The PDK used here is ASAP7 with modified .lib files: the timing, capacitance and power values were changed, while the .lef, .gds and wire RC files are unchanged. All results below are for the modified .lib, and differ from what the original PDK gives.

<file path="config.mk">
export PLATFORM = asap7
export DESIGN_NAME = press_counter_ext_flat
export DESIGN_NICKNAME = d
export VERILOG_FILES = /design/src/rtl/press_counter_pkg.sv /design/src/rtl/press_counter_ext_if.sv /design/src/rtl/press_counter_ext_debounce.sv /design/src/rtl/press_counter_ext.sv /design/src/flat_wrapper.sv
export SDC_FILE = /design/constraint.sdc
export NUM_CORES = 1
export LEC_CHECK = 0
export ABC_AREA = 0
export BUFFER_PORTS_ARGS = -buffer_cell BUFx2_ASAP7_75t_R
export CAP_MARGIN = 20
export CORE_ASPECT_RATIO = 0.9
export CORE_MARGIN = 1
export CORE_UTILIZATION = 40
export CORNER = TC
export CTS_BUF_LIST = BUFx8_ASAP7_75t_R
export CTS_CLUSTER_SIZE = 25
export DETAILED_ROUTE_END_ITERATION = 12
export PLACE_DENSITY = 0.68
export REMOVE_ABC_BUFFERS = 1
export SLEW_MARGIN = 20
export SYNTH_ARGS = -nofsm -noshare
export SYNTH_HDL_FRONTEND = slang
export SYNTH_HIERARCHICAL = 1
export SYNTH_MINIMUM_KEEP_SIZE = 0
export SYNTH_SLANG_ARGS = --single-unit
export TC_NLDM_LIB_FILES = /design/modified/asap7sc7p5t_AO_RVT_TT_nldm_211120.lib /design/modified/asap7sc7p5t_INVBUF_RVT_TT_nldm_220122.lib /design/modified/asap7sc7p5t_OA_RVT_TT_nldm_211120.lib /design/modified/asap7sc7p5t_SIMPLE_RVT_TT_nldm_211120.lib /design/modified/asap7sc7p5t_SEQ_RVT_TT_nldm_220123.lib
</file>
<file path="constraint.sdc">
# times in ps, capacitances in fF
create_clock -name clk_i -period 645 [get_ports clk_i]
set_input_delay 64.5 -clock clk_i [delete_from_list [all_inputs] [get_ports clk_i]]
set_output_delay 64.5 -clock clk_i [all_outputs]
set_load 1 [all_outputs]
</file>
<file path="src/rtl/press_counter_pkg.sv">
// Shared helpers for the push-button event counter: seven-segment glyphs,
// ceil(log2) and the history ring index width.
package press_counter_pkg;

  // Active-low glyphs for 0-F, bit0 = segment a; entry n is the glyph of nibble n.
  localparam logic [15:0][6:0] SEG_GLYPHS = {
    7'h0E, 7'h06, 7'h21, 7'h46, 7'h03, 7'h08, 7'h10, 7'h00,
    7'h78, 7'h02, 7'h12, 7'h19, 7'h30, 7'h24, 7'h79, 7'h40
  };

  function automatic logic [6:0] seg_decode(input logic [3:0] nib);
    return SEG_GLYPHS[nib];
  endfunction

  function automatic int clog2(input int value);
    int r;
    r = 0;
    while ((1 << r) < value) r++;
    return r;
  endfunction

  // Ring pointers need at least one bit even for degenerate depths.
  function automatic int ring_idx_w(input int depth);
    return (clog2(depth) < 1) ? 1 : clog2(depth);
  endfunction

endpackage

</file>
<file path="src/rtl/press_counter_ext_if.sv">
// Signal bundle between the board (keys, switches, LEDs, display) and the counter.
// evt_o is a one-cycle strobe with no ready: a consumer must sample it in the cycle it is high.
interface press_counter_ext_if
  import press_counter_pkg::*;
#(
  parameter int SW_W       = 10,
  parameter int CNT_W      = 8,
  parameter int HIST_DEPTH = 4
) ();
  localparam int IDX_W  = ring_idx_w(HIST_DEPTH);
  localparam int DIGITS = (CNT_W + 3) / 4;

  logic                  btn_up_ni;
  logic                  btn_dn_ni;
  logic                  clr_i;
  logic [SW_W-1:0]       sw_i;
  logic [IDX_W-1:0]      hist_sel_i;
  logic [SW_W-1:0]       ledr_o;
  logic [CNT_W-1:0]      count_o;
  logic [7*DIGITS-1:0]   hex_o;
  logic                  evt_o;
  logic                  ovf_o;
  logic [IDX_W:0]        hist_cnt_o;
  logic [1:0]            key_lvl_o;   // debug: debounced pressed levels {dn, up}

  modport slave (
    input  btn_up_ni, btn_dn_ni, clr_i, sw_i, hist_sel_i,
    output ledr_o, count_o, hex_o, evt_o, ovf_o, hist_cnt_o, key_lvl_o
  );

  modport master (
    output btn_up_ni, btn_dn_ni, clr_i, sw_i, hist_sel_i,
    input  ledr_o, count_o, hex_o, evt_o, ovf_o, hist_cnt_o, key_lvl_o
  );
endinterface

</file>
<file path="src/rtl/press_counter_ext_debounce.sv">
// One key: 2-flop synchroniser, stable-count debouncer and a one-cycle press pulse
// registered the cycle after the debounced level goes released->pressed.
module btn_debounce
  import press_counter_pkg::*;
#(
  parameter int DEB_CYCLES = 1000000
) (
  input  logic clk_i,
  input  logic rst_i,
  input  logic key_ni,
  output logic pressed_o,
  output logic press_o
);
  localparam int CW = clog2(DEB_CYCLES);

  logic [1:0]    sync_q;
  logic [CW-1:0] cnt_q;
  logic          stable_q;
  logic          stable_d_q;
  logic          level;

  assign level     = ~sync_q[1];
  assign pressed_o = stable_q;

  always_ff @(posedge clk_i) begin
    if (rst_i) begin
      sync_q     <= 2'b11;
      cnt_q      <= '0;
      stable_q   <= 1'b0;
      stable_d_q <= 1'b0;
      press_o    <= 1'b0;
    end else begin
      sync_q     <= {sync_q[0], key_ni};
      stable_d_q <= stable_q;
      press_o    <= stable_q & ~stable_d_q;
      // The DEB_CYCLES-th consecutive differing sample flips the stable level.
      if (level != stable_q) begin
        if (cnt_q == CW'(DEB_CYCLES - 1)) begin
          stable_q <= level;
          cnt_q    <= '0;
        end else begin
          cnt_q <= cnt_q + 1'b1;
        end
      end else begin
        cnt_q <= '0;
      end
    end
  end
endmodule

</file>
<file path="src/rtl/press_counter_ext.sv">
// Up/down press counter with a switch-word history ring and seven-segment display of the count.
module press_counter_ext
  import press_counter_pkg::*;
#(
  parameter int SW_W       = 10,
  parameter int CNT_W      = 8,
  parameter int DEB_CYCLES = 1000000,
  parameter int HIST_DEPTH = 4,
  parameter int SATURATE   = 0
) (
  input  logic                clk_i,
  input  logic                rst_i,
  press_counter_ext_if.slave  bus
);
  localparam int IDX_W  = ring_idx_w(HIST_DEPTH);
  localparam int HC_W   = IDX_W + 1;
  localparam int DIGITS = (CNT_W + 3) / 4;
  localparam logic [CNT_W-1:0] CNT_MAX = '1;

  logic up_p, dn_p, up_lvl, dn_lvl;

  btn_debounce #(.DEB_CYCLES(DEB_CYCLES)) u_deb_up (
    .clk_i(clk_i), .rst_i(rst_i), .key_ni(bus.btn_up_ni),
    .pressed_o(up_lvl), .press_o(up_p)
  );

  btn_debounce #(.DEB_CYCLES(DEB_CYCLES)) u_deb_dn (
    .clk_i(clk_i), .rst_i(rst_i), .key_ni(bus.btn_dn_ni),
    .pressed_o(dn_lvl), .press_o(dn_p)
  );

  logic [CNT_W-1:0] count_q, count_nx;
  logic             ovf_q, evt_q;
  logic             up_ev, dn_ev, ev, edge_hit;
  logic [SW_W-1:0]  ring_q [HIST_DEPTH];
  logic [IDX_W-1:0] wr_ptr_q, rd_idx;
  logic [HC_W-1:0]  hist_cnt_q;

  // Simultaneous pulses cancel: neither direction is taken.
  assign up_ev = up_p & ~dn_p;
  assign dn_ev = dn_p & ~up_p;
  assign ev    = up_ev | dn_ev;

  always_comb begin
    count_nx = count_q;
    edge_hit = (up_ev && count_q == CNT_MAX) || (dn_ev && count_q == '0);
    if (up_ev)      count_nx = count_q + 1'b1;
    else if (dn_ev) count_nx = count_q - 1'b1;
    if (SATURATE != 0 && edge_hit) count_nx = count_q;
  end

  always_ff @(posedge clk_i) begin
    if (rst_i || bus.clr_i) begin
      count_q    <= '0;
      ovf_q      <= 1'b0;
      evt_q      <= 1'b0;
      wr_ptr_q   <= '0;
      hist_cnt_q <= '0;
      for (int i = 0; i < HIST_DEPTH; i++) ring_q[i] <= '0;
    end else begin
      evt_q <= ev;
      if (ev) begin
        count_q          <= count_nx;
        ovf_q            <= ovf_q | edge_hit;
        ring_q[wr_ptr_q] <= bus.sw_i;
        wr_ptr_q         <= wr_ptr_q + 1'b1;
        if (hist_cnt_q != HC_W'(HIST_DEPTH)) hist_cnt_q <= hist_cnt_q + 1'b1;
      end
    end
  end

  // Newest entry sits just behind the write pointer; unwritten slots read as zero.
  assign rd_idx      = wr_ptr_q - IDX_W'(1) - bus.hist_sel_i;
  assign bus.ledr_o  = (HC_W'(bus.hist_sel_i) < hist_cnt_q) ? ring_q[rd_idx] : '0;

  assign bus.count_o    = count_q;
  assign bus.evt_o      = evt_q;
  assign bus.ovf_o      = ovf_q;
  assign bus.hist_cnt_o = hist_cnt_q;
  assign bus.key_lvl_o  = {dn_lvl, up_lvl};

  logic [4*DIGITS-1:0] cnt_pad;
  assign cnt_pad = (4*DIGITS)'(count_q);

  for (genvar k = 0; k < DIGITS; k++) begin : g_digit
    assign bus.hex_o[7*k +: 7] = seg_decode(cnt_pad[4*k +: 4]);
  end
endmodule
</file>
<file path="src/flat_wrapper.sv">
// flat-port wrapper written by rule: the top's interface ports become plain ports
module press_counter_ext_flat import press_counter_pkg::*;
#(
  parameter int SW_W       = 10,
  parameter int CNT_W      = 8,
  parameter int DEB_CYCLES = 1000000,
  parameter int HIST_DEPTH = 4,
  parameter int SATURATE   = 0
)
  (clk_i, rst_i, bus_btn_up_ni, bus_btn_dn_ni, bus_clr_i, bus_sw_i, bus_hist_sel_i, bus_ledr_o, bus_count_o, bus_hex_o, bus_evt_o, bus_ovf_o, bus_hist_cnt_o, bus_key_lvl_o);
  press_counter_ext_if #(.SW_W(SW_W), .CNT_W(CNT_W), .HIST_DEPTH(HIST_DEPTH)) bus_i ();
  input  logic clk_i;
  input  logic rst_i;
  input wire logic [$bits(bus_i.btn_up_ni)-1:0] bus_btn_up_ni;
  input wire logic [$bits(bus_i.btn_dn_ni)-1:0] bus_btn_dn_ni;
  input wire logic [$bits(bus_i.clr_i)-1:0] bus_clr_i;
  input wire logic [$bits(bus_i.sw_i)-1:0] bus_sw_i;
  input wire logic [$bits(bus_i.hist_sel_i)-1:0] bus_hist_sel_i;
  output wire logic [$bits(bus_i.ledr_o)-1:0] bus_ledr_o;
  output wire logic [$bits(bus_i.count_o)-1:0] bus_count_o;
  output wire logic [$bits(bus_i.hex_o)-1:0] bus_hex_o;
  output wire logic [$bits(bus_i.evt_o)-1:0] bus_evt_o;
  output wire logic [$bits(bus_i.ovf_o)-1:0] bus_ovf_o;
  output wire logic [$bits(bus_i.hist_cnt_o)-1:0] bus_hist_cnt_o;
  output wire logic [$bits(bus_i.key_lvl_o)-1:0] bus_key_lvl_o;
  assign bus_i.btn_up_ni = bus_btn_up_ni;
  assign bus_i.btn_dn_ni = bus_btn_dn_ni;
  assign bus_i.clr_i = bus_clr_i;
  assign bus_i.sw_i = bus_sw_i;
  assign bus_i.hist_sel_i = bus_hist_sel_i;
  assign bus_ledr_o = bus_i.ledr_o;
  assign bus_count_o = bus_i.count_o;
  assign bus_hex_o = bus_i.hex_o;
  assign bus_evt_o = bus_i.evt_o;
  assign bus_ovf_o = bus_i.ovf_o;
  assign bus_hist_cnt_o = bus_i.hist_cnt_o;
  assign bus_key_lvl_o = bus_i.key_lvl_o;
  press_counter_ext #(.SW_W(SW_W), .CNT_W(CNT_W), .DEB_CYCLES(DEB_CYCLES), .HIST_DEPTH(HIST_DEPTH), .SATURATE(SATURATE)) u_core (.clk_i(clk_i), .rst_i(rst_i), .bus(bus_i));
endmodule
</file>
<file path="asap7_excerpts/config.mk">
# Excerpt of asap7/config.mk
# A value set with ?= is a default, which the design's own settings replace.
export DONT_USE_CELLS          = *x1p*_ASAP7* *xp*_ASAP7*
export DONT_USE_CELLS          += SDF* ICG*
export IO_PLACER_H             ?= M4
export IO_PLACER_V             ?= M5
export PLACE_DENSITY ?= 0.60
export MIN_ROUTING_LAYER       ?= M2
export MIN_CLK_ROUTING_LAYER   ?= M4
export MAX_ROUTING_LAYER       ?= M7
</file>
<file path="asap7_excerpts/tech.lef">
# Excerpt of asap7/lef/asap7_tech_1x_201209.lef
LAYER M2
  TYPE ROUTING ;
  DIRECTION HORIZONTAL ;
  WIDTH 0.018 ;
  PITCH 0.045 0.036 ;
END M2
LAYER M3
  TYPE ROUTING ;
  DIRECTION VERTICAL ;
  PITCH 0.036 ;
  WIDTH 0.018 ;
END M3
LAYER M4
  TYPE ROUTING ;
  DIRECTION HORIZONTAL ;
  PITCH 0.048 ;
  WIDTH 0.024 ;
END M4
LAYER M5
  TYPE ROUTING ;
  DIRECTION VERTICAL ;
  PITCH 0.048 ;
  WIDTH 0.024 ;
END M5
LAYER M6
  TYPE ROUTING ;
  DIRECTION HORIZONTAL ;
  PITCH 0.064 ;
  WIDTH 0.032 ;
END M6
LAYER M7
  TYPE ROUTING ;
  DIRECTION VERTICAL ;
  PITCH 0.064 ;
  WIDTH 0.032 ;
  TYPE ROUTING ;
  DIRECTION VERTICAL ;
END M7
# Excerpt of asap7/lef/asap7sc7p5t_28_R_1x_220121a.lef
SITE asap7sc7p5t
  CLASS CORE ;
  SIZE 0.054 BY 0.270 ;
END asap7sc7p5t
</file>
<file path="asap7_excerpts/setRC.tcl">
# Excerpt of asap7/setRC.tcl
# kohm/um and fF/um, for estimates until the routed wires are extracted.
set_layer_rc -layer M2 -resistance 4.62311E-02 -capacitance 1.84542E-01
set_layer_rc -layer M3 -resistance 3.63251E-02 -capacitance 1.53955E-01
set_layer_rc -layer M4 -resistance 2.03083E-02 -capacitance 1.89434E-01
set_layer_rc -layer M5 -resistance 1.93005E-02 -capacitance 1.71593E-01
set_layer_rc -layer M6 -resistance 1.18619E-02 -capacitance 1.76146E-01
set_layer_rc -layer M7 -resistance 1.25311E-02 -capacitance 1.47030E-01
set_wire_rc -signal -resistance 3.23151E-02 -capacitance 1.73323E-01
set_wire_rc -clock -resistance 5.13971E-02 -capacitance 1.44549E-01
</file>
<file path="asap7_excerpts/modified/cells.lib">
/* modified .lib: these are not the original PDK's values */
/* Excerpt of the modified library that the flow read. Cells: for some kinds of gate, the type with
   the most instances after synthesis of the first run. Some cells of the worst setup path after
   layout of the first run are included. Delay tables are given for some arcs of that path, cut to
   the rows and columns near its slews and loads. Of an arc's conditions, only those that set its
   delay on the path are kept. The other tables are samples, cut to their first index points. All
   files have the units and conditions of the first. Everything else is left out. */
/* /design/modified/asap7sc7p5t_AO_RVT_TT_nldm_211120.lib (modified) */
library (asap7sc7p5t_AO_RVT_TT_nldm_211120) {
  delay_model : table_lookup;
  capacitive_load_unit (1,ff);
  leakage_power_unit : "1pW";
  time_unit : "1ps";
  voltage_unit : "1V";
  input_threshold_pct_fall : 50;
  input_threshold_pct_rise : 50;
  nom_voltage : 0.7;
  output_threshold_pct_fall : 50;
  output_threshold_pct_rise : 50;
  slew_lower_threshold_pct_fall : 10;
  slew_lower_threshold_pct_rise : 10;
  slew_upper_threshold_pct_fall : 90;
  slew_upper_threshold_pct_rise : 90;
  lu_table_template (delay_template_7x7_x1) {
    variable_1 : input_net_transition;
    variable_2 : total_output_net_capacitance;
  }
  power_lut_template (power_template_7x7_x1) {
    variable_1 : input_transition_time;
    variable_2 : total_output_net_capacitance;
  }
  cell (AO21x1_ASAP7_75t_R) {
    area : 0.08748;
    leakage_power () {
      value : 70.3731;
    }
    pin (Y) {
      direction : output;
      function : "(A1 * A2) + (B)";
      max_capacitance : 46.08;
      timing () {
        related_pin : "A1";
        timing_sense : positive_unate;
        timing_type : combinational;
        cell_rise (delay_template_7x7_x1) {
          index_1 ("5, 10");
          index_2 ("0.72, 1.44, 2.88");
          values ( \
            "14.9774, 17.917, 23.2587", \
            "15.9726, 18.9108, 24.2476" \
          );
        }
      }
      internal_power () {
        related_pin : "B";
        when : "(!A1 * !A2)";
        rise_power (power_template_7x7_x1) {
          index_1 ("5, 10");
          index_2 ("0.72, 1.44, 2.88");
          values ( \
            "0.0849005, 0.0883058, 0.0910938", \
            "0.0814061, 0.0846191, 0.0875095" \
          );
        }
      }
    }
    pin (A1) {
      direction : input;
      capacitance : 0.478181;
      rise_capacitance : 0.478181;
      fall_capacitance : 0.470832;
    }
    pin (A2) {
      direction : input;
      capacitance : 0.490217;
      rise_capacitance : 0.490217;
      fall_capacitance : 0.489865;
    }
    pin (B) {
      direction : input;
      capacitance : 0.490834;
      rise_capacitance : 0.485479;
      fall_capacitance : 0.490834;
    }
  }
}
/* /design/modified/asap7sc7p5t_INVBUF_RVT_TT_nldm_220122.lib (modified) */
library (asap7sc7p5t_INVBUF_RVT_TT_nldm_211120) {
  lu_table_template (delay_template_7x7_x1) {
    variable_1 : input_net_transition;
    variable_2 : total_output_net_capacitance;
  }
  power_lut_template (power_template_7x7_x1) {
    variable_1 : input_transition_time;
    variable_2 : total_output_net_capacitance;
  }
  cell (BUFx2_ASAP7_75t_R) {
    area : 0.0729;
    leakage_power () {
      value : 107.777;
    }
    pin (Y) {
      direction : output;
      function : "A";
      max_capacitance : 92.16;
      timing () {
        related_pin : "A";
        timing_sense : positive_unate;
        timing_type : combinational;
        cell_rise (delay_template_7x7_x1) {
          index_1 ("5, 10, 20");
          index_2 ("1.44, 2.88");
          values ( \
            "21.7667, 26.0283", \
            "24.0515, 28.2236", \
            "28.2038, 32.404" \
          );
        }
      }
    }
    pin (A) {
      direction : input;
      capacitance : 0.368653;
      rise_capacitance : 0.368653;
      fall_capacitance : 0.368619;
    }
  }
  cell (INVx1_ASAP7_75t_R) {
    area : 0.04374;
    leakage_power () {
      value : 34.788;
    }
    pin (Y) {
      direction : output;
      function : "!A";
      max_capacitance : 46.08;
      timing () {
        related_pin : "A";
        timing_sense : negative_unate;
        timing_type : combinational;
        cell_rise (delay_template_7x7_x1) {
          index_1 ("20, 40");
          index_2 ("5.76, 11.52");
          values ( \
            "35.3787, 59.9956", \
            "43.5585, 68.1392" \
          );
        }
      }
      internal_power () {
        related_pin : "A";
        rise_power (power_template_7x7_x1) {
          index_1 ("5, 10");
          index_2 ("0.72, 1.44");
          values ( \
            "0.102124, 0.104796", \
            "0.0976391, 0.10016" \
          );
        }
      }
    }
    pin (A) {
      direction : input;
      capacitance : 0.489743;
      rise_capacitance : 0.489743;
      fall_capacitance : 0.489521;
    }
  }
}
/* /design/modified/asap7sc7p5t_OA_RVT_TT_nldm_211120.lib (modified) */
library (asap7sc7p5t_OA_RVT_TT_nldm_211120) {
  lu_table_template (delay_template_7x7_x1) {
    variable_1 : input_net_transition;
    variable_2 : total_output_net_capacitance;
  }
  cell (OA211x2_ASAP7_75t_R) {
    area : 0.11664;
    leakage_power () {
      value : 114.081;
    }
    pin (Y) {
      direction : output;
      function : "(A1 * B * C) + (A2 * B * C)";
      max_capacitance : 92.16;
      timing () {
        related_pin : "A1";
        timing_sense : positive_unate;
        timing_type : combinational;
        cell_rise (delay_template_7x7_x1) {
          index_1 ("5, 10, 20");
          index_2 ("1.44, 2.88");
          values ( \
            "27.3517, 31.7045", \
            "28.8166, 33.175", \
            "32.0346, 36.3771" \
          );
        }
      }
    }
    pin (A1) {
      direction : input;
      capacitance : 0.42464;
      rise_capacitance : 0.420317;
      fall_capacitance : 0.42464;
    }
    pin (A2) {
      direction : input;
      capacitance : 0.44971;
      rise_capacitance : 0.449486;
      fall_capacitance : 0.44971;
    }
    pin (B) {
      direction : input;
      capacitance : 0.342616;
      rise_capacitance : 0.342616;
      fall_capacitance : 0.337168;
    }
    pin (C) {
      direction : input;
      capacitance : 0.351875;
      rise_capacitance : 0.351875;
      fall_capacitance : 0.344395;
    }
  }
}
/* /design/modified/asap7sc7p5t_SIMPLE_RVT_TT_nldm_211120.lib (modified) */
library (asap7sc7p5t_SIMPLE_RVT_TT_nldm_211120) {
  lu_table_template (delay_template_7x7_x1) {
    variable_1 : input_net_transition;
    variable_2 : total_output_net_capacitance;
  }
  cell (AND2x2_ASAP7_75t_R) {
    area : 0.08748;
    pin (Y) {
      direction : output;
      function : "(A * B)";
      max_capacitance : 92.16;
      timing () {
        related_pin : "B";
        timing_sense : positive_unate;
        timing_type : combinational;
        cell_rise (delay_template_7x7_x1) {
          index_1 ("20, 40");
          index_2 ("1.44, 2.88");
          values ( \
            "33.7261, 38.7365", \
            "40.8598, 45.9927" \
          );
        }
      }
    }
    pin (A) {
      direction : input;
      capacitance : 0.401161;
      rise_capacitance : 0.401161;
      fall_capacitance : 0.390185;
    }
    pin (B) {
      direction : input;
      capacitance : 0.436847;
      rise_capacitance : 0.436601;
      fall_capacitance : 0.436847;
    }
  }
  cell (AND3x1_ASAP7_75t_R) {
    area : 0.08748;
    leakage_power () {
      value : 83.6308;
    }
    pin (Y) {
      direction : output;
      function : "(A * B * C)";
      max_capacitance : 46.08;
    }
    pin (A) {
      direction : input;
      capacitance : 0.489497;
      rise_capacitance : 0.488955;
      fall_capacitance : 0.489497;
    }
    pin (B) {
      direction : input;
      capacitance : 0.459002;
      rise_capacitance : 0.459002;
      fall_capacitance : 0.449114;
    }
    pin (C) {
      direction : input;
      capacitance : 0.458401;
      rise_capacitance : 0.458401;
      fall_capacitance : 0.4476;
    }
  }
  cell (FAx1_ASAP7_75t_R) {
    area : 0.20412;
    pin (CON) {
      direction : output;
      function : "(!A * !B) + (!A * !CI) + (!B * !CI)";
      max_capacitance : 46.08;
      timing () {
        related_pin : "CI";
        timing_sense : negative_unate;
        timing_type : combinational;
        when : "(!A * B)";
        cell_rise (delay_template_7x7_x1) {
          index_1 ("20, 40");
          index_2 ("1.44, 2.88");
          values ( \
            "30.1421, 42.0136", \
            "37.0073, 48.8844" \
          );
        }
      }
    }
    pin (SN) {
      direction : output;
      function : "(A * B * !CI) + (A * !B * CI) + (!A * B * CI) + (!A * !B * !CI)";
      max_capacitance : 46.08;
    }
    pin (A) {
      direction : input;
      capacitance : 1.55292;
      rise_capacitance : 1.5498;
      fall_capacitance : 1.55292;
    }
    pin (B) {
      direction : input;
      capacitance : 1.6972;
      rise_capacitance : 1.69648;
      fall_capacitance : 1.6972;
    }
    pin (CI) {
      direction : input;
      capacitance : 1.27029;
      rise_capacitance : 1.26845;
      fall_capacitance : 1.27029;
    }
  }
  cell (MAJx2_ASAP7_75t_R) {
    area : 0.13122;
    leakage_power () {
      value : 92.4213;
    }
    pin (Y) {
      direction : output;
      function : "(A * B) + (A * C) + (B * C)";
      max_capacitance : 92.16;
    }
    pin (A) {
      direction : input;
      capacitance : 0.507975;
      rise_capacitance : 0.507666;
      fall_capacitance : 0.507975;
    }
    pin (B) {
      direction : input;
      capacitance : 0.958553;
      rise_capacitance : 0.950955;
      fall_capacitance : 0.958553;
    }
    pin (C) {
      direction : input;
      capacitance : 0.815159;
      rise_capacitance : 0.815159;
      fall_capacitance : 0.814451;
    }
  }
  cell (NAND2x1_ASAP7_75t_R) {
    area : 0.08748;
    leakage_power () {
      value : 78.4625;
    }
    pin (Y) {
      direction : output;
      function : "(!A) + (!B)";
      max_capacitance : 46.08;
      timing () {
        related_pin : "A";
        timing_sense : negative_unate;
        timing_type : combinational;
        cell_rise (delay_template_7x7_x1) {
          index_1 ("5, 10");
          index_2 ("0.72, 1.44, 2.88");
          values ( \
            "13.6978, 17.6105, 25.2421", \
            "15.9621, 20.0033, 27.6094" \
          );
        }
      }
    }
    pin (A) {
      direction : input;
      capacitance : 0.831754;
      rise_capacitance : 0.831754;
      fall_capacitance : 0.801336;
    }
    pin (B) {
      direction : input;
      capacitance : 0.831878;
      rise_capacitance : 0.830628;
      fall_capacitance : 0.831878;
    }
  }
  cell (NOR2x1_ASAP7_75t_R) {
    area : 0.08748;
    leakage_power () {
      value : 46.7758;
    }
    pin (Y) {
      direction : output;
      function : "(!A * !B)";
      max_capacitance : 46.08;
      timing () {
        related_pin : "A";
        timing_sense : negative_unate;
        timing_type : combinational;
        cell_rise (delay_template_7x7_x1) {
          index_1 ("5, 10, 20");
          index_2 ("0.72, 1.44, 2.88");
          values ( \
            "10.9205, 14.2217, 20.7252", \
            "12.6897, 16.017, 22.5543", \
            "15.4987, 19.2011, 25.7735" \
          );
        }
      }
    }
    pin (A) {
      direction : input;
      capacitance : 0.811102;
      rise_capacitance : 0.780632;
      fall_capacitance : 0.811102;
    }
    pin (B) {
      direction : input;
      capacitance : 0.823916;
      rise_capacitance : 0.823916;
      fall_capacitance : 0.821915;
    }
  }
  cell (OR2x2_ASAP7_75t_R) {
    area : 0.08748;
    pin (Y) {
      direction : output;
      function : "(A) + (B)";
      max_capacitance : 92.16;
      timing () {
        related_pin : "B";
        timing_sense : positive_unate;
        timing_type : combinational;
        cell_rise (delay_template_7x7_x1) {
          index_1 ("5, 10, 20");
          index_2 ("1.44, 2.88");
          values ( \
            "22.3537, 26.6", \
            "24.4775, 28.7982", \
            "28.6654, 32.8724" \
          );
        }
      }
    }
    pin (A) {
      direction : input;
      capacitance : 0.486448;
      rise_capacitance : 0.47564;
      fall_capacitance : 0.486448;
    }
    pin (B) {
      direction : input;
      capacitance : 0.499933;
      rise_capacitance : 0.499933;
      fall_capacitance : 0.498777;
    }
  }
  cell (OR3x1_ASAP7_75t_R) {
    area : 0.08748;
    leakage_power () {
      value : 84.9564;
    }
    pin (Y) {
      direction : output;
      function : "(A) + (B) + (C)";
      max_capacitance : 46.08;
    }
    pin (A) {
      direction : input;
      capacitance : 0.567849;
      rise_capacitance : 0.567849;
      fall_capacitance : 0.565836;
    }
    pin (B) {
      direction : input;
      capacitance : 0.53094;
      rise_capacitance : 0.520073;
      fall_capacitance : 0.53094;
    }
    pin (C) {
      direction : input;
      capacitance : 0.531214;
      rise_capacitance : 0.519334;
      fall_capacitance : 0.531214;
    }
  }
  cell (XNOR2x2_ASAP7_75t_R) {
    area : 0.16038;
    leakage_power () {
      value : 125.365;
    }
    pin (Y) {
      direction : output;
      function : "(A * B) + (!A * !B)";
      max_capacitance : 92.16;
      timing () {
        related_pin : "A";
        timing_sense : positive_unate;
        timing_type : combinational;
        when : "B";
        cell_rise (delay_template_7x7_x1) {
          index_1 ("5, 10");
          index_2 ("1.44, 2.88, 5.76");
          values ( \
            "23.2379, 27.1596, 33.8944", \
            "24.4631, 28.3843, 35.1205" \
          );
        }
      }
    }
    pin (A) {
      direction : input;
      capacitance : 0.632226;
      rise_capacitance : 0.629455;
      fall_capacitance : 0.632226;
    }
    pin (B) {
      direction : input;
      capacitance : 0.611226;
      rise_capacitance : 0.611226;
      fall_capacitance : 0.543251;
    }
  }
}
/* /design/modified/asap7sc7p5t_SEQ_RVT_TT_nldm_220123.lib (modified) */
library (asap7sc7p5t_SEQ_RVT_TT_nldm_220123) {
  lu_table_template (delay_template_7x7) {
    variable_1 : input_net_transition;
    variable_2 : total_output_net_capacitance;
  }
  power_lut_template (passive_power_template_7x1) {
    variable_1 : input_transition_time;
  }
  cell (DFFHQNx1_ASAP7_75t_R) {
    area : 0.2916;
    leakage_power () {
      value : 186.087;
    }
    pin (QN) {
      direction : output;
      function : "IQN";
      max_capacitance : 46.08;
      timing () {
        related_pin : "CLK";
        timing_sense : non_unate;
        timing_type : rising_edge;
        cell_fall (delay_template_7x7) {
          index_1 ("10, 20");
          index_2 ("0.72, 1.44, 2.88");
          values ( \
            "63.6327, 70.6948, 81.9222", \
            "68.049, 75.1132, 86.3383" \
          );
        }
      }
    }
    pin (CLK) {
      direction : input;
      capacitance : 0.465241;
      rise_capacitance : 0.464978;
      fall_capacitance : 0.465241;
      internal_power () {
        when : "(!D * !QN)";
        fall_power (passive_power_template_7x1) {
          index_1 ("5, 10");
          values ( \
            "0.80911, 0.804271" \
          );
        }
      }
    }
    pin (D) {
      direction : input;
      capacitance : 0.547646;
      rise_capacitance : 0.547646;
      fall_capacitance : 0.544592;
    }
    ff (IQN,IQNN) {
      clocked_on : "CLK";
      next_state : "!D";
    }
  }
}
</file>
Results with the modified .lib:
* Yosys cells after proc, flatten, opt, wreduce, memory -nomap -nowiden
Memories as Yosys holds them, arrays and structs flattened. A register that Yosys moved wholly into a read port is not among the register bits.
Index checks and enable logic that the tools add are counted.
** Operators by class
- Add/subtract/negate cells :: 8
- Magnitude comparators :: 3
- Eq/ne operators :: 6
- Multiplexer cells :: 17
- Bitwise operators :: 14
- Reductions and logical operators :: 13
** Operators by type and width (count)
- adder 20 x 1 -> 20 bit (second input constant) :: 2
- == test 20 bit (second input constant) :: 2
- 2-to-1 mux 10 bit :: 2
- 2-to-1 mux 4 bit :: 4
- 2-to-1 mux 8 bit :: 2
- 2-to-1 mux 7 bit :: 2
- less-than comparator 4 x 5 -> 1 bit (second input constant) :: 2
- OR reduction 10 bit :: 1
- adder 8 x 1 -> 8 bit (second input constant) :: 1
- == test 8 bit (second input constant) :: 1
- zero test 8 bit :: 1
- inverter 1 bit :: 8
- AND reduction 2 bit :: 4
- subtractor 8 x 1 -> 8 bit (second input constant) :: 1
- 2-to-1 mux 1 bit :: 6
- OR reduction 3 bit :: 2
- AND 1 bit :: 4
- adder 3 x 1 -> 3 bit (second input constant) :: 1
- less-than comparator 2 x 3 -> 1 bit :: 1
- != test 3 bit (second input constant) :: 1
- adder 2 x 1 -> 2 bit (second input constant) :: 1
- logical AND 1 bit :: 2
- logical OR 1 bit :: 2
- 2-to-1 mux 2 bit :: 1
- other kinds (5) :: 7
** Storage, ports and cells
- Bits in registers :: 65
- RAM bits :: 40
- Memory bits (read-only) :: 224
- Output and inout port bits :: 39
- Memories kept :: 3
** Memories
- (name not given) :: words 16, bits a word 7, read ports 1, clocked after Yosys merged registers in 1, write ports 0, RTL line press_counter_pkg.sv:12 : return SEG_GLYPHS[nib];
- (name not given) :: words 16, bits a word 7, read ports 1, clocked after Yosys merged registers in 1, write ports 0, RTL line press_counter_pkg.sv:12
- u_core.ring_q :: words 4, bits a word 10, read ports 1, clocked after Yosys merged registers in 0, write ports 4, RTL line press_counter_ext.sv:35 : logic [SW_W-1:0] ring_q [HIST_DEPTH];

* Depth between registers and ports, before layout
Gate-level depths: netlist of the first run.
- Depth after elaboration :: 8
- Mapped depth :: 14
- Gate-level depth less buffers :: 12

* By module
Netlist of the first run, hierarchy kept.
** By module, submodules not included
- press_counter_ext :: instances 1, cells an instance 462, area an instance 56.002 µm², sequential area each 20.120 µm²
- btn_debounce :: instances 2, cells an instance 124, area an instance 18.254 µm², sequential area each 7.290 µm²

* Least setup slack after synthesis of the first run
No wires, ideal clock.
- Path kind :: flip-flop to flip-flop
- From :: register u_core.u_deb_dn.press_o
- To :: register u_core/bus.hex_o[7] (netlist name)
- Library setup time :: 22.9 ps
- Arrival time :: 456.0 ps
- Required time :: 622.1 ps
- Setup slack :: 166.1 ps
- Stages on the path, launching flop included :: 14
- Cell sequence :: DFFHQNx1 > INVx1 > INVx3 > AND2x4 > FAx1 > INVx1 > OR5x1 > AO21x2 > AND3x2 > OR3x2 > INVx3 > BUFx12f > AND3x1 > OR3x2
** RTL lines
- start: declaration :: RTL line press_counter_ext_debounce.sv:12 : output logic press_o
- start signal: assignment :: RTL line press_counter_ext_debounce.sv:35 : press_o <= stable_q & ~stable_d_q;

* The excerpt's cells in the synthesized netlist of the first run
** Instances and area
- DFFHQNx1 :: count 119, area 34.700 µm²
- INVx1 :: count 94, area 4.112 µm²
- AO21x1 :: count 51, area 4.461 µm²
- NOR2x1 :: count 41, area 3.587 µm²
- AND3x1 :: count 40, area 3.499 µm²
- OR3x1 :: count 39, area 3.412 µm²
- BUFx2 :: count 31, area 2.260 µm²
- NAND2x1 :: count 30, area 2.624 µm²
- XNOR2x2 :: count 25, area 4.010 µm²
- OA211x2 :: count 24, area 2.799 µm²
- AND2x2 :: count 14, area 1.225 µm²
- OR2x2 :: count 12, area 1.050 µm²
- MAJx2 :: count 2, area 0.262 µm²
- FAx1 :: count 1, area 0.204 µm²
- other types (32) :: count 187, area 24.305 µm²
- total :: count 710, area 92.510 µm²

* Slew, load and delay along the final worst setup path of the first run
Loads are pin plus wire capacitance. Wire resistance can move a delay away from a plain table lookup.
** Launch
- Path kind :: flip-flop to flip-flop
- Clock arrival at the launching flip-flop :: 75.4 ps
** Arcs
- DFFHQNx1 :: pins CLK -> QN, transitions rise -> fall, input wire delay 0.0 ps, input slew 17.8 ps, output load 0.50 fF, arc delay 65.0 ps
- INVx1 :: pins A -> Y, transitions fall -> rise, input wire delay 0.0 ps, input slew 22.2 ps, output load 8.94 fF, arc delay 49.4 ps
- INVx3 :: pins A -> Y, transitions rise -> fall, input wire delay 0.7 ps, input slew 92.6 ps, output load 6.74 fF, arc delay 32.5 ps
- AND2x4 :: pins B -> Y, transitions fall -> fall, input wire delay 0.4 ps, input slew 39.7 ps, output load 4.97 fF, arc delay 44.8 ps
- FAx1 :: pins CI -> CON, transitions fall -> rise, input wire delay 0.2 ps, input slew 21.7 ps, output load 2.36 fF, arc delay 38.3 ps
- INVx1 :: pins A -> Y, transitions rise -> fall, input wire delay 0.2 ps, input slew 73.8 ps, output load 3.01 fF, arc delay 35.2 ps
- OR3x1 :: pins C -> Y, transitions fall -> fall, input wire delay 0.2 ps, input slew 41.0 ps, output load 1.62 fF, arc delay 49.1 ps
- AND3x1 :: pins B -> Y, transitions fall -> fall, input wire delay 0.1 ps, input slew 24.4 ps, output load 0.66 fF, arc delay 28.9 ps
- OR3x2 :: pins B -> Y, transitions fall -> fall, input wire delay 0.1 ps, input slew 14.3 ps, output load 5.37 fF, arc delay 57.3 ps
- INVx3 :: pins A -> Y, transitions fall -> rise, input wire delay 0.8 ps, input slew 38.2 ps, output load 4.19 fF, arc delay 21.0 ps
- AND2x2 :: pins B -> Y, transitions rise -> rise, input wire delay 0.2 ps, input slew 24.9 ps, output load 2.08 fF, arc delay 37.7 ps
- AND3x1 :: pins B -> Y, transitions rise -> rise, input wire delay 0.1 ps, input slew 20.8 ps, output load 0.60 fF, arc delay 36.2 ps
- OR2x2 :: pins B -> Y, transitions rise -> rise, input wire delay 0.0 ps, input slew 17.1 ps, output load 0.59 fF, arc delay 24.9 ps
** End of the path
- Arrival time :: 598.8 ps
- Required time :: 704.4 ps
- Setup slack :: 105.6 ps

Results with the modified .lib:
==> results of run 1 <==
[worst max-delay path: stages, from the launching register on]
cell and delay (ps):
DFFHQNx1 65, INVx1 49, INVx3 33, AND2x4 45
FAx1 38, INVx1 35, OR3x1 49, AND3x1 29
OR3x2 57, INVx3 21, AND2x2 38, AND3x1 36
OR2x2 25
[sequential cells by signal (all words and copies together) (netlist names), 2 cells and up]
name	cells
u_core/u_deb_dn/sync_q	2
u_core/wr_ptr_q	2
u_core/u_deb_up/sync_q	2
u_core/u_deb_dn/cnt_q	20
u_core/bus.hist_cnt_o	3
u_core/u_deb_up/cnt_q	20
u_core/bus.count_o	8
u_core/bus.hex_o	14
u_core/ring_q	40
[routing by layer]
layer / routed length (um) / up-vias / track usage
M7: 0 / - / 0
M3: 709 / 268 / 0.118
M1: - / 2456 / -
M6: 0 / 0 / 0
M4: 115 / 42 / 0.0227
M5: 39 / 0 / 0.0203
M2: 681 / 3219 / 0.158
[placed cells by master, fill, tap and decap left out, types with 4 or more instances in the layout]
cell / instances
AND3x1: 40
INVx3: 8
AND2x2: 14
DFFHQNx1: 119
OA21x2: 19
AO31x2: 8
OA31x2: 5
INVx1: 97
OR3x1: 39
BUFx2: 55
OR4x1: 17
INVx2: 8
OA211x2: 24
BUFx8: 17
AO221x1: 4
OR5x1: 8
AO32x1: 16
AOI211x1: 8
OR2x2: 12
XNOR2x2: 25
NAND3x1: 5
NAND2x1: 30
AND4x1: 16
AO21x1: 51
AOI21x1: 12
NOR2x1: 41
[power groups by stage]
stage | Sequential (uW) | Combinational (uW) | Clock (uW)
floorplan | 320 | 7.84 | 0
global placement | 320 | 12.8 | 0
detailed placement | 320 | 12.9 | 0
CTS | 308 | 12.9 | 209
global route | 307 | 13.6 | 217
finish | 308 | 12.8 | 205
[cells by family after synthesis]
group / Yosys count
flip-flops: 119
adder cells (fa/ha/maj): 3
XOR/XNOR: 28
AND/OR/NAND/NOR: 241
AO/OA/AOI/OAI: 158
buffers and inverters: 161
[synthesized netlist by cell type, types with 14 or more instances]
cell type / number
BUFx2: 31
XNOR2x2: 25
OR4x1: 17
OR3x1: 39
NAND2x1: 30
DFFHQNx1: 119
AND4x1: 16
AO32x1: 16
NOR2x1: 41
OA211x2: 24
AND2x2: 14
AO21x1: 51
INVx1: 94
OA21x2: 19
AND3x1: 40
[through the flow]
| step | instance area (um^2) | util | worst slack (ps) | hold slack, ps | power (uW) |
|---|---|---|---|---|---|
| after floorplan | 86.5 | - | 145 | 56.1 | 328 |
| after global placement | 93.8 | 0.410 | 118 | 63.1 | 333 |
| after detailed placement | 93.8 | 0.410 | 114 | 63.2 | 333 |
| after CTS | 97.7 | 0.427 | 114 | 8.48 | 530 |
| after global routing | 97.7 | 0.427 | 81.3 | 3.87 | 538 |
| final | 97.7 | 0.427 | 106 | 11.5 | 526 |
[cell type report]
cell class	count	area [um^2]	area share
tap	106	3.09	0.0316
timing repair buffer	56	4.16	0.0425
inverter	104	4.78	0.0489
clock inverter	14	1.01	0.0103
multi-input combinational	430	47.0	0.481
sequential	119	34.7	0.355
clock buffer	17	2.97	0.0304
[worst paths after layout]
| path | from | end | slack [ps] | depth (start not counted) |
|---|---|---|---|---|
| worst min register to register | u_core/u_deb_dn/sync_q[0]$_SDFF_PP1_ | u_core/u_deb_dn/sync_q[1]$_SDFF_PP1_ | 63 | 1 |
| worst min-delay path | bus_sw_i[3] | u_core/ring_q[3][3]$_DFFE_PP_ | 12 | 2 |
| worst max-delay path | u_core/u_deb_dn/press_o$_SDFF_PP0_ | u_core/bus.hex_o[6]$_DFF_P_ | 106 | 12 |
| worst max register to register | u_core/u_deb_dn/press_o$_SDFF_PP0_ | u_core/bus.hex_o[6]$_DFF_P_ | 106 | 12 |
==> metrics.yaml, run 1 <==
run_status:
  status: "complete, no violations"
route:
  ant_nets: 0
  firstDrtPassIters: 4
  drc_errors: 0
  wl_mm: 1.55
  routed_via_density: 7.07
  drt_iter0_markers: 196
  vias: 5985
  wire_per_inst_um: 1.83
synthesis:
  synthXorXnorAreaFrac: 0.0485
  synth_async_sr_flop_share: 0
  synth_top_area_frac: 0.375
  yosysWarnings: 35
  synth.distinct_cells: 46
  ys_seq_elements: 119
  synth.area.top_cells: "DFFHQNx1 38%, AO21x1 4.8%, INVx1 4.4%"
  synth_cells: 710
  synth_comb_area_leader: "simple AND/OR/NAND/NOR gates"
  synth_flop_cell: "DFFHQNx1"
  synth_fa_ha_area_frac: 0.00504
  synth_compound_area_frac: 0.203
  synth_simple_gate_area_frac: 0.252
  ys_seq_area_frac: 0.375
  syn_area_um2: 92.5
  synth_top_area_cell: "DFFHQNx1"
  synth_area_per_cell_um2: 0.130
sta:
  skew_ps: 4.78
  final.period_utilization: 0.836
  fin_setup_tns_ps: 0
  setup_viol: 0
  worst_pin_slew_ps: 177
  relSlewSlack: 0.447
  maxClockFrequency_mhz: 1850
  finalWorstPathRequiredPeriod_ps: 539
  rsz0062_at_grt: "false"
  slew_violations: 0
  finalHoldViolations: 0
pwr:
  leakage_uw: 0.0676
  p_int_uw: 436
  seqPwrFrac: 0.586
  switching_share: 0.170
  p_clk_frac: 0.390
  powerDensity_nw_per_um2: 5380
  power_switching_uw: 89.7
  power_frac_comb: 0.024
  peakVddDrop_mv: 1.96
worst_setup_path:
  cp-start-kind: "flip-flop"
  critPathRequiredTime_ps: 704
  cp_max_fo: 12
  path_class: "flip-flop to flip-flop"
  end_kind: "flip-flop"
  cp_data_arrival_time_ps: 599
final_layout:
  drive_above_1_share: 0.303
  nNetsFinal: 746
  antennaDiodeCount: 0
  area_growth_pct: 5.66
  fillers: 1143
  fin_cells: 846
clock_tree:
  cts_tree: "built"
  clk_pin_slew_worst_paths_ps: 19
  cts_resized: 0
  cts_root_buf: "BUFx8"
  cts_max_path_buffers: 2
  cts_setup_buffers: 0
  hold_buffers: 0
  htree_levels: 4
  clock_sinks: 119
  cts_buffers: 17
  clock_latency_ps: 76
min_path:
  hp-class: "input port to flip-flop"
global_routing:
  grt_pass1_wl_mm: 2.49
  grt_max_degree: 41
  grt_util_all_layers: 0.0648
  grt_overflow: 0
  grt_pass1_vias: 5314
floorplanning:
  io_pins: 56
  fp.dieArea_um2: 296
  fp.dieW_um: 18.0
  die_y_um: 16.4
  std_cell_rows: 53
  start_util: 0.404
  core_um2: 229
placed_design:
  numPlacedInstances: 815
  gp_congestion: 0.538
  dp.final_hpwl_mm: 1.04
  io_buffers: 55
flow_run:
  drv_cap: 0
Power figures use the tool's default switching activity.
==> run 2: changes to the inputs <==
Clock period 645 ps to 530 ps, I/O delays scaled along.
Results with the modified .lib:
==> metrics.yaml, run 2 (synthesis gave the netlist of run 1 again) <==
global_routing:
  grt_util_all_layers: 0.0645  # was 0.0648
  grt_max_degree: 41  # unchanged
  grt_overflow: 0  # unchanged
  grt_pass1_wl_mm: 2.51  # was 2.49 mm
  grt_pass1_vias: 5444  # was 5314
route:
  vias: 5913  # was 5985
  wl_mm: 1.52  # was 1.55 mm
  routed_via_density: 6.86  # was 7.07
  dr_wl_m4_um: 118  # was 115 um
  drt_iter0_markers: 124  # was 196
  top_layer_used: "M5"  # unchanged
  m2_length_um: 666  # was 681 um
  firstDrtPassIters: 4  # unchanged
  drc_errors: 0  # unchanged
  wire_per_inst_um: 1.76  # was 1.83 um
  ant_nets: 0  # unchanged
  wl_m3_um: 688  # was 709 um
sta:
  final.period_utilization: 0.923  # was 0.836
  finalWorstPathRequiredPeriod_ps: 489  # was 539 ps
  fin_setup_tns_ps: 0  # unchanged
  setup_viol: 0  # unchanged
  worst_slack_ps: 40.8  # was 106 ps
  slew_violations: 0  # unchanged
  finalHoldViolations: 0  # unchanged
  worst_pin_slew_ps: 178  # was 177 ps
  maxClockFrequency_mhz: 2040  # was 1850 MHz
  rsz0062_at_grt: "false"  # unchanged
  relSlewSlack: 0.444  # was 0.447
  skew_ps: 4.25  # was 4.78 ps
clock_tree:
  cts_tree: "built"  # unchanged
  cts_root_buf: "BUFx8"  # unchanged
  cts_max_path_buffers: 2  # unchanged
  clk_pin_slew_worst_paths_ps: 20  # was 19 ps
  cts_resized: 0  # unchanged
  cts_buffers: 17  # unchanged
  htree_levels: 4  # unchanged
  clock_latency_ps: 76  # about the same
  clock_sinks: 119  # unchanged
pwr:
  p_int_uw: 538  # was 436 uW
  peakVddDrop_mv: 2.40  # was 1.96 mV
  seqPwrFrac: 0.566  # was 0.586
  leakage_uw: 0.0699  # was 0.0676 uW
  p_clk_frac: 0.408  # was 0.390
  power.total_uw: 661  # was 526 uW
  power_frac_comb: 0.026  # was 0.024
  switching_share: 0.186  # was 0.170
  powerDensity_nw_per_um2: 6610  # was 5380 nW/um^2
  power_switching_uw: 123  # was 89.7 uW
worst_setup_path:
  cp_data_arrival_time_ps: 549  # was 599 ps
  end_kind: "flip-flop"  # unchanged
  path_class: "flip-flop to flip-flop"  # unchanged
  cp-start-kind: "flip-flop"  # unchanged
  critPathRequiredTime_ps: 590  # was 704 ps
  cp_max_fo: 11  # was 12
placed_design:
  post_dp_cell_area_um2: 94.3  # was 93.8 um^2
  io_buffers: 55  # unchanged
  gp_congestion: 0.537  # was 0.538
  dp.final_hpwl_mm: 1.03  # was 1.04 mm
  pre_cts_ws_ps: 44.0  # was 114 ps
  numPlacedInstances: 819  # was 815
floorplanning:
  io_pins: 56  # unchanged
  die_y_um: 16.4  # unchanged
  start_util: 0.404  # unchanged
  fp.dieW_um: 18.0  # unchanged
  core_um2: 229  # unchanged
  std_cell_rows: 53  # unchanged
  fp.dieArea_um2: 296  # unchanged
final_layout:
  antennaDiodeCount: 0  # unchanged
  drive_above_1_share: 0.321  # was 0.303
  largestRegisters: "u_core/ring_q x40, u_core/u_deb_dn/cnt_q x20, u_core/u_deb_up/cnt_q x20"  # unchanged
  largest_reg_flops: 40  # unchanged
  area_growth_pct: 8.16  # was 5.66%
  nNetsFinal: 761  # was 746
  fillers: 1135  # was 1143
  final_area_um2: 100  # was 97.7 um^2
  layout_common_cells: "119 x DFFHQNx1, 94 x INVx1, 66 x BUFx2"  # was 119 x DFFHQNx1, 97 x INVx1, 55 x BUFx2
  regMostFlops: "u_core/ring_q"  # unchanged
  fin_cells: 862  # was 846
  final_common_cell: "DFFHQNx1"  # unchanged
run_status:
  status: "complete, no violations"  # unchanged
flow_run:
  drv_cap: 0  # unchanged
min_path:
  hp-class: "input port to flip-flop"  # unchanged
## run 2: cell types whose count changed in the layout (fill, tap and decap cells not counted), sizes merged
cell,delta
INV,-1
CKINVDC,+2
BUF,+15
## run 2: area by class of cell
cell class | count | area [um^2] | share of cell area
repair buffers | 71 | 5.54 | 0.0554
inverters | 104 | 4.78 | 0.0478
clock buffers | 17 | 2.97 | 0.0297
flip-flops and latches | 119 | 34.7 | 0.347
multi-input cells | 430 | 47.0 | 0.470
well taps | 106 | 3.09 | 0.0309
clock inverters | 15 | 1.94 | 0.0194
## run 2: stage by stage
step,hold slack [ps],util
after floorplan,44.6,-
after global placement,62.7,0.412
after detailed placement,63.2,0.412
after CTS,0.104,0.437
after global routing,0.562,0.437
final,3.36,0.437
## run 2: critical path: stages (launching register included)
cell and delay, ps:
DFFHQNx1 66, INVx1 21, INVx3 19, AND2x4 38, FAx1 38, INVx1 33
OR5x1 63, AO21x2 25, AND3x2 26, OR3x2 53, INVx3 22, AND3x1 43
OR3x2 25
## run 2: per-layer routing
metal	vias to the layer above	track usage
M1	2486	-
M2	3143	0.155
M3	229	0.118
M4	55	0.0222
M5	0	0.0221
M6	0	0
M7	-	0
## run 2: power by group through the flow
stage | Clock [uW] | Combinational, uW | Sequential, uW
2_1_floorplan | 0 | 9.53 | 389
3_3_place_gp | 0 | 15.9 | 389
3_5_place_dp | 0 | 15.9 | 389
4_1_cts | 274 | 17.4 | 374
5_1_grt | 282 | 18.5 | 374
6_report | 270 | 17.3 | 374
## run 2: path summary, 6_finish.rpt
| path | start | end | slack, ps | cells past startpoint |
|---|---|---|---|---|
| worst max-delay path | u_core/u_deb_dn/press_o$_SDFF_PP0_ | u_core/bus.hex_o[7]$_DFF_P_ | 41 | 12 |
| worst max register to register | u_core/u_deb_dn/press_o$_SDFF_PP0_ | u_core/bus.hex_o[7]$_DFF_P_ | 41 | 12 |
| worst min register to register | u_core/u_deb_up/sync_q[0]$_SDFF_PP1_ | u_core/u_deb_up/sync_q[1]$_SDFF_PP1_ | 63 | 1 |
| worst min-delay path | rst_i | u_core/u_deb_dn/pressed_o$_SDFFE_PP0P_ | 3 | 2 |
## run 2: repair_timing
item,in CTS,in global routing
endpoints found under the hold margin,39,1
hold buffers,10,1
setup buffers,0,0
==> run 3: changes to the inputs <==
Clock period 530 ps to 455 ps, I/O delays scaled along.
Results with the modified .lib:
==> metrics.yaml, run 3 (synthesis gave the netlist of run 1 again) <==
pwr:
  leakage_uw: 0.0747  # was 0.0699 uW
  powerDensity_nw_per_um2: 7570  # was 6610 nW/um^2
  peakVddDrop_mv: 2.97  # was 2.40 mV
floorplanning:
  fp.dieArea_um2: 296  # unchanged
  die_y_um: 16.4  # unchanged
  fp.dieW_um: 18.0  # unchanged
  core_um2: 229  # unchanged
  io_pins: 56  # unchanged
  std_cell_rows: 53  # unchanged
  start_util: 0.404  # unchanged
sta:
  finalWorstPathRequiredPeriod_ps: 453  # was 489 ps
  holdWs_ps: 10.1  # was 3.36 ps
  finalHoldViolations: 0  # unchanged
  maxClockFrequency_mhz: 2210  # was 2040 MHz
  relSlewSlack: 0.574  # was 0.444
  rsz0062_at_grt: "true"  # was false
  skew_ps: 4.43  # was 4.25 ps
  fin_setup_tns_ps: 0  # unchanged
  setup_viol: 0  # unchanged
  slew_violations: 0  # unchanged
  final.period_utilization: 0.996  # was 0.923
  worst_pin_slew_ps: 136  # was 178 ps
clock_tree:
  cts_max_path_buffers: 2  # unchanged
  htree_levels: 4  # unchanged
  clock_latency_ps: 76  # about the same
  cts_tree: "built"  # unchanged
  clk_pin_slew_worst_paths_ps: 23  # was 20 ps
  clock_sinks: 119  # unchanged
  cts_buffers: 17  # unchanged
  cts_root_buf: "BUFx8"  # unchanged
worst_setup_path:
  cp_common_cell: "OR3x2"
  cp_max_fo: 5  # was 11
  worst_path_max_delay_cell: "DFFHQNx1"  # unchanged
  critPathRequiredTime_ps: 525  # was 590 ps
  r2r_slack_ps: 2  # was 41 ps
  path_cells: "INVx2 > INVx3 > AND2x4 > FAx1 > INVx1 > OR5x1 > AO21x2 > AND3x2 > OR3x2 > BUFx6f > AND3x1 > OR3x2"  # was INVx1 > INVx3 > AND2x4 > FAx1 > INVx1 > OR5x1 > AO21x2 > AND3x2 > OR3x2 > INVx3 > AND3x1 > OR3x2
  critical-path-max-stage-delay_ps: 71  # was 66 ps
  reg2reg_depth: 12  # unchanged
  end_kind: "flip-flop"  # unchanged
  path_class: "flip-flop to flip-flop"  # unchanged
  r2r_start: "u_core/u_deb_dn/press_o$_SDFF_PP0_"  # unchanged
  reg2reg_to: "u_core/bus.hex_o[7]$_DFF_P_"  # unchanged
  cp-start-kind: "flip-flop"  # unchanged
  cp_data_arrival_time_ps: 523  # was 549 ps
route:
  drt_iter0_markers: 125  # was 124
  drc_errors: 0  # unchanged
  vias: 6080  # was 5913
  ant_nets: 0  # unchanged
  wire_per_inst_um: 1.82  # was 1.76 um
  wl_m3_um: 748  # was 688 um
  firstDrtPassIters: 4  # unchanged
  m2_length_um: 690  # was 666 um
  dr_wl_m4_um: 130  # was 118 um
  routed_via_density: 6.92  # was 6.86
  wl_mm: 1.60  # was 1.52 mm
final_layout:
  layout_common_cells: "119 x DFFHQNx1, 94 x INVx1, 68 x BUFx2"  # was 119 x DFFHQNx1, 94 x INVx1, 66 x BUFx2
  largest_reg_flops: 40  # unchanged
  area_growth_pct: 11.8  # was 8.16%
  final_common_cell: "DFFHQNx1"  # unchanged
  antennaDiodeCount: 0  # unchanged
  drive_above_1_share: 0.335  # was 0.321
  largestRegisters: "u_core/ring_q x40, u_core/u_deb_dn/cnt_q x20, u_core/u_deb_up/cnt_q x20"  # unchanged
  nNetsFinal: 778  # was 761
  fillers: 1167  # was 1135
  regMostFlops: "u_core/ring_q"  # unchanged
  fin_util: 0.452  # was 0.437
placed_design:
  gp_congestion: 0.520  # was 0.537
  dp.final_hpwl_mm: 1.06  # was 1.03 mm
  io_buffers: 55  # unchanged
run_status:
  status: "complete, no violations"  # unchanged
global_routing:
  grt_util_all_layers: 0.0664  # was 0.0645
  grt_max_degree: 41  # unchanged
  grt_pass1_vias: 5649  # was 5444
  grt_pass1_wl_mm: 2.59  # was 2.51 mm
  grt_overflow: 0  # unchanged
min_path:
  min_path_cells: 3  # was 2
  hold_end: "u_core/ring_q[3][3]$_DFFE_PP_"  # was u_core/u_deb_dn/pressed_o$_SDFFE_PP0P_
  hp-start: "bus_sw_i[3]"  # was rst_i
  hp-class: "input port to flip-flop"  # unchanged
flow_run:
  drv_cap: 0  # unchanged
-- run 3: changes by cell type in the layout (fill, tap and decap cells not counted), sizes merged --
| cell | change |
|---|---|
| BUF | +15 |
| CKINVDC | +4 |
| XNOR2 | +1 |
| INV | -3 |
-- run 3: worst max-delay path by stage --
stage / from / end / cells past startpoint
2_1_floorplan: u_core/u_deb_dn/press_o$_SDFF_PP0_ / u_core/bus.hex_o[7]$_DFF_P_ / 12
3_3_place_gp: u_core/u_deb_dn/press_o$_SDFF_PP0_ / u_core/bus.hex_o[7]$_DFF_P_ / 12
3_5_place_dp: u_core/u_deb_dn/press_o$_SDFF_PP0_ / u_core/bus.hex_o[7]$_DFF_P_ / 12
4_1_cts: u_core/u_deb_dn/press_o$_SDFF_PP0_ / u_core/bus.hex_o[7]$_DFF_P_ / 12
5_1_grt: u_core/u_deb_dn/press_o$_SDFF_PP0_ / u_core/bus.hex_o[7]$_DFF_P_ / 12
6_report: u_core/u_deb_dn/press_o$_SDFF_PP0_ / u_core/bus.hex_o[7]$_DFF_P_ / 12
-- run 3: power by group --
| part | switching [uW] | internal [uW] |
|---|---|---|
| clock network | 141 | 185 |
| registers | 0.454 | 435 |
| logic | 10.5 | 10.4 |
-- run 3: repair_timing --
action / in CTS / in global routing
pin swaps: 3 / 7
gates cloned: 1 / 1
resized for setup: 1 / 1
hold endpoints to repair: 44 / 0
setup buffers: 1 / 4
endpoints found under the setup margin: 2 / 17
hold buffers: 13 / 0
-- run 3: final cells by class --
type	count	area, um^2	area share
Tap cell	106	3.09	0.0299
Clock buffer	17	2.97	0.0288
Inverter	104	4.80	0.0464
Timing Repair Buffer	86	7.58	0.0733
Multi-Input combinational cell	431	47.3	0.457
Clock inverter	15	2.99	0.0289
Timing Repair inverter	1	0.0437	0.000423
Sequential cell	119	34.7	0.335
-- run 3: stage by stage --
stage	power [uW]	setup slack [ps]	instances	instance area, um^2
3_3_place_gp	472	0.858	827	95.5
5_1_grt	799	-11.3	879	103
6_report	783	1.86	879	103
4_1_cts	787	-2.19	874	103
2_1_floorplan	464	-44.8	653	86.5
3_5_place_dp	472	-7.56	827	95.5
-- run 3: metal layers --
| metal | GRT usage | up-vias | part of all wire |
|---|---|---|---|
| M6 | 0 | 0 | 0 |
| M5 | 0.0183 | 0 | 0.021 |
| M4 | 0.0240 | 36 | 0.081 |
| M2 | 0.158 | 3259 | 0.43 |
| M7 | 0 | - | 0 |
| M1 | - | 2519 | - |
| M3 | 0.125 | 266 | 0.47 |
-- run 3: critical path: cells and delay by family, from the launching register on --
kind / cells / cell delay, ps
and+or+nand+nor: 6 / 226
buffers and inverters: 4 / 89
DFF: 1 / 71
adders and majority gates: 1 / 36
AOI/OAI and AO/OA: 1 / 25
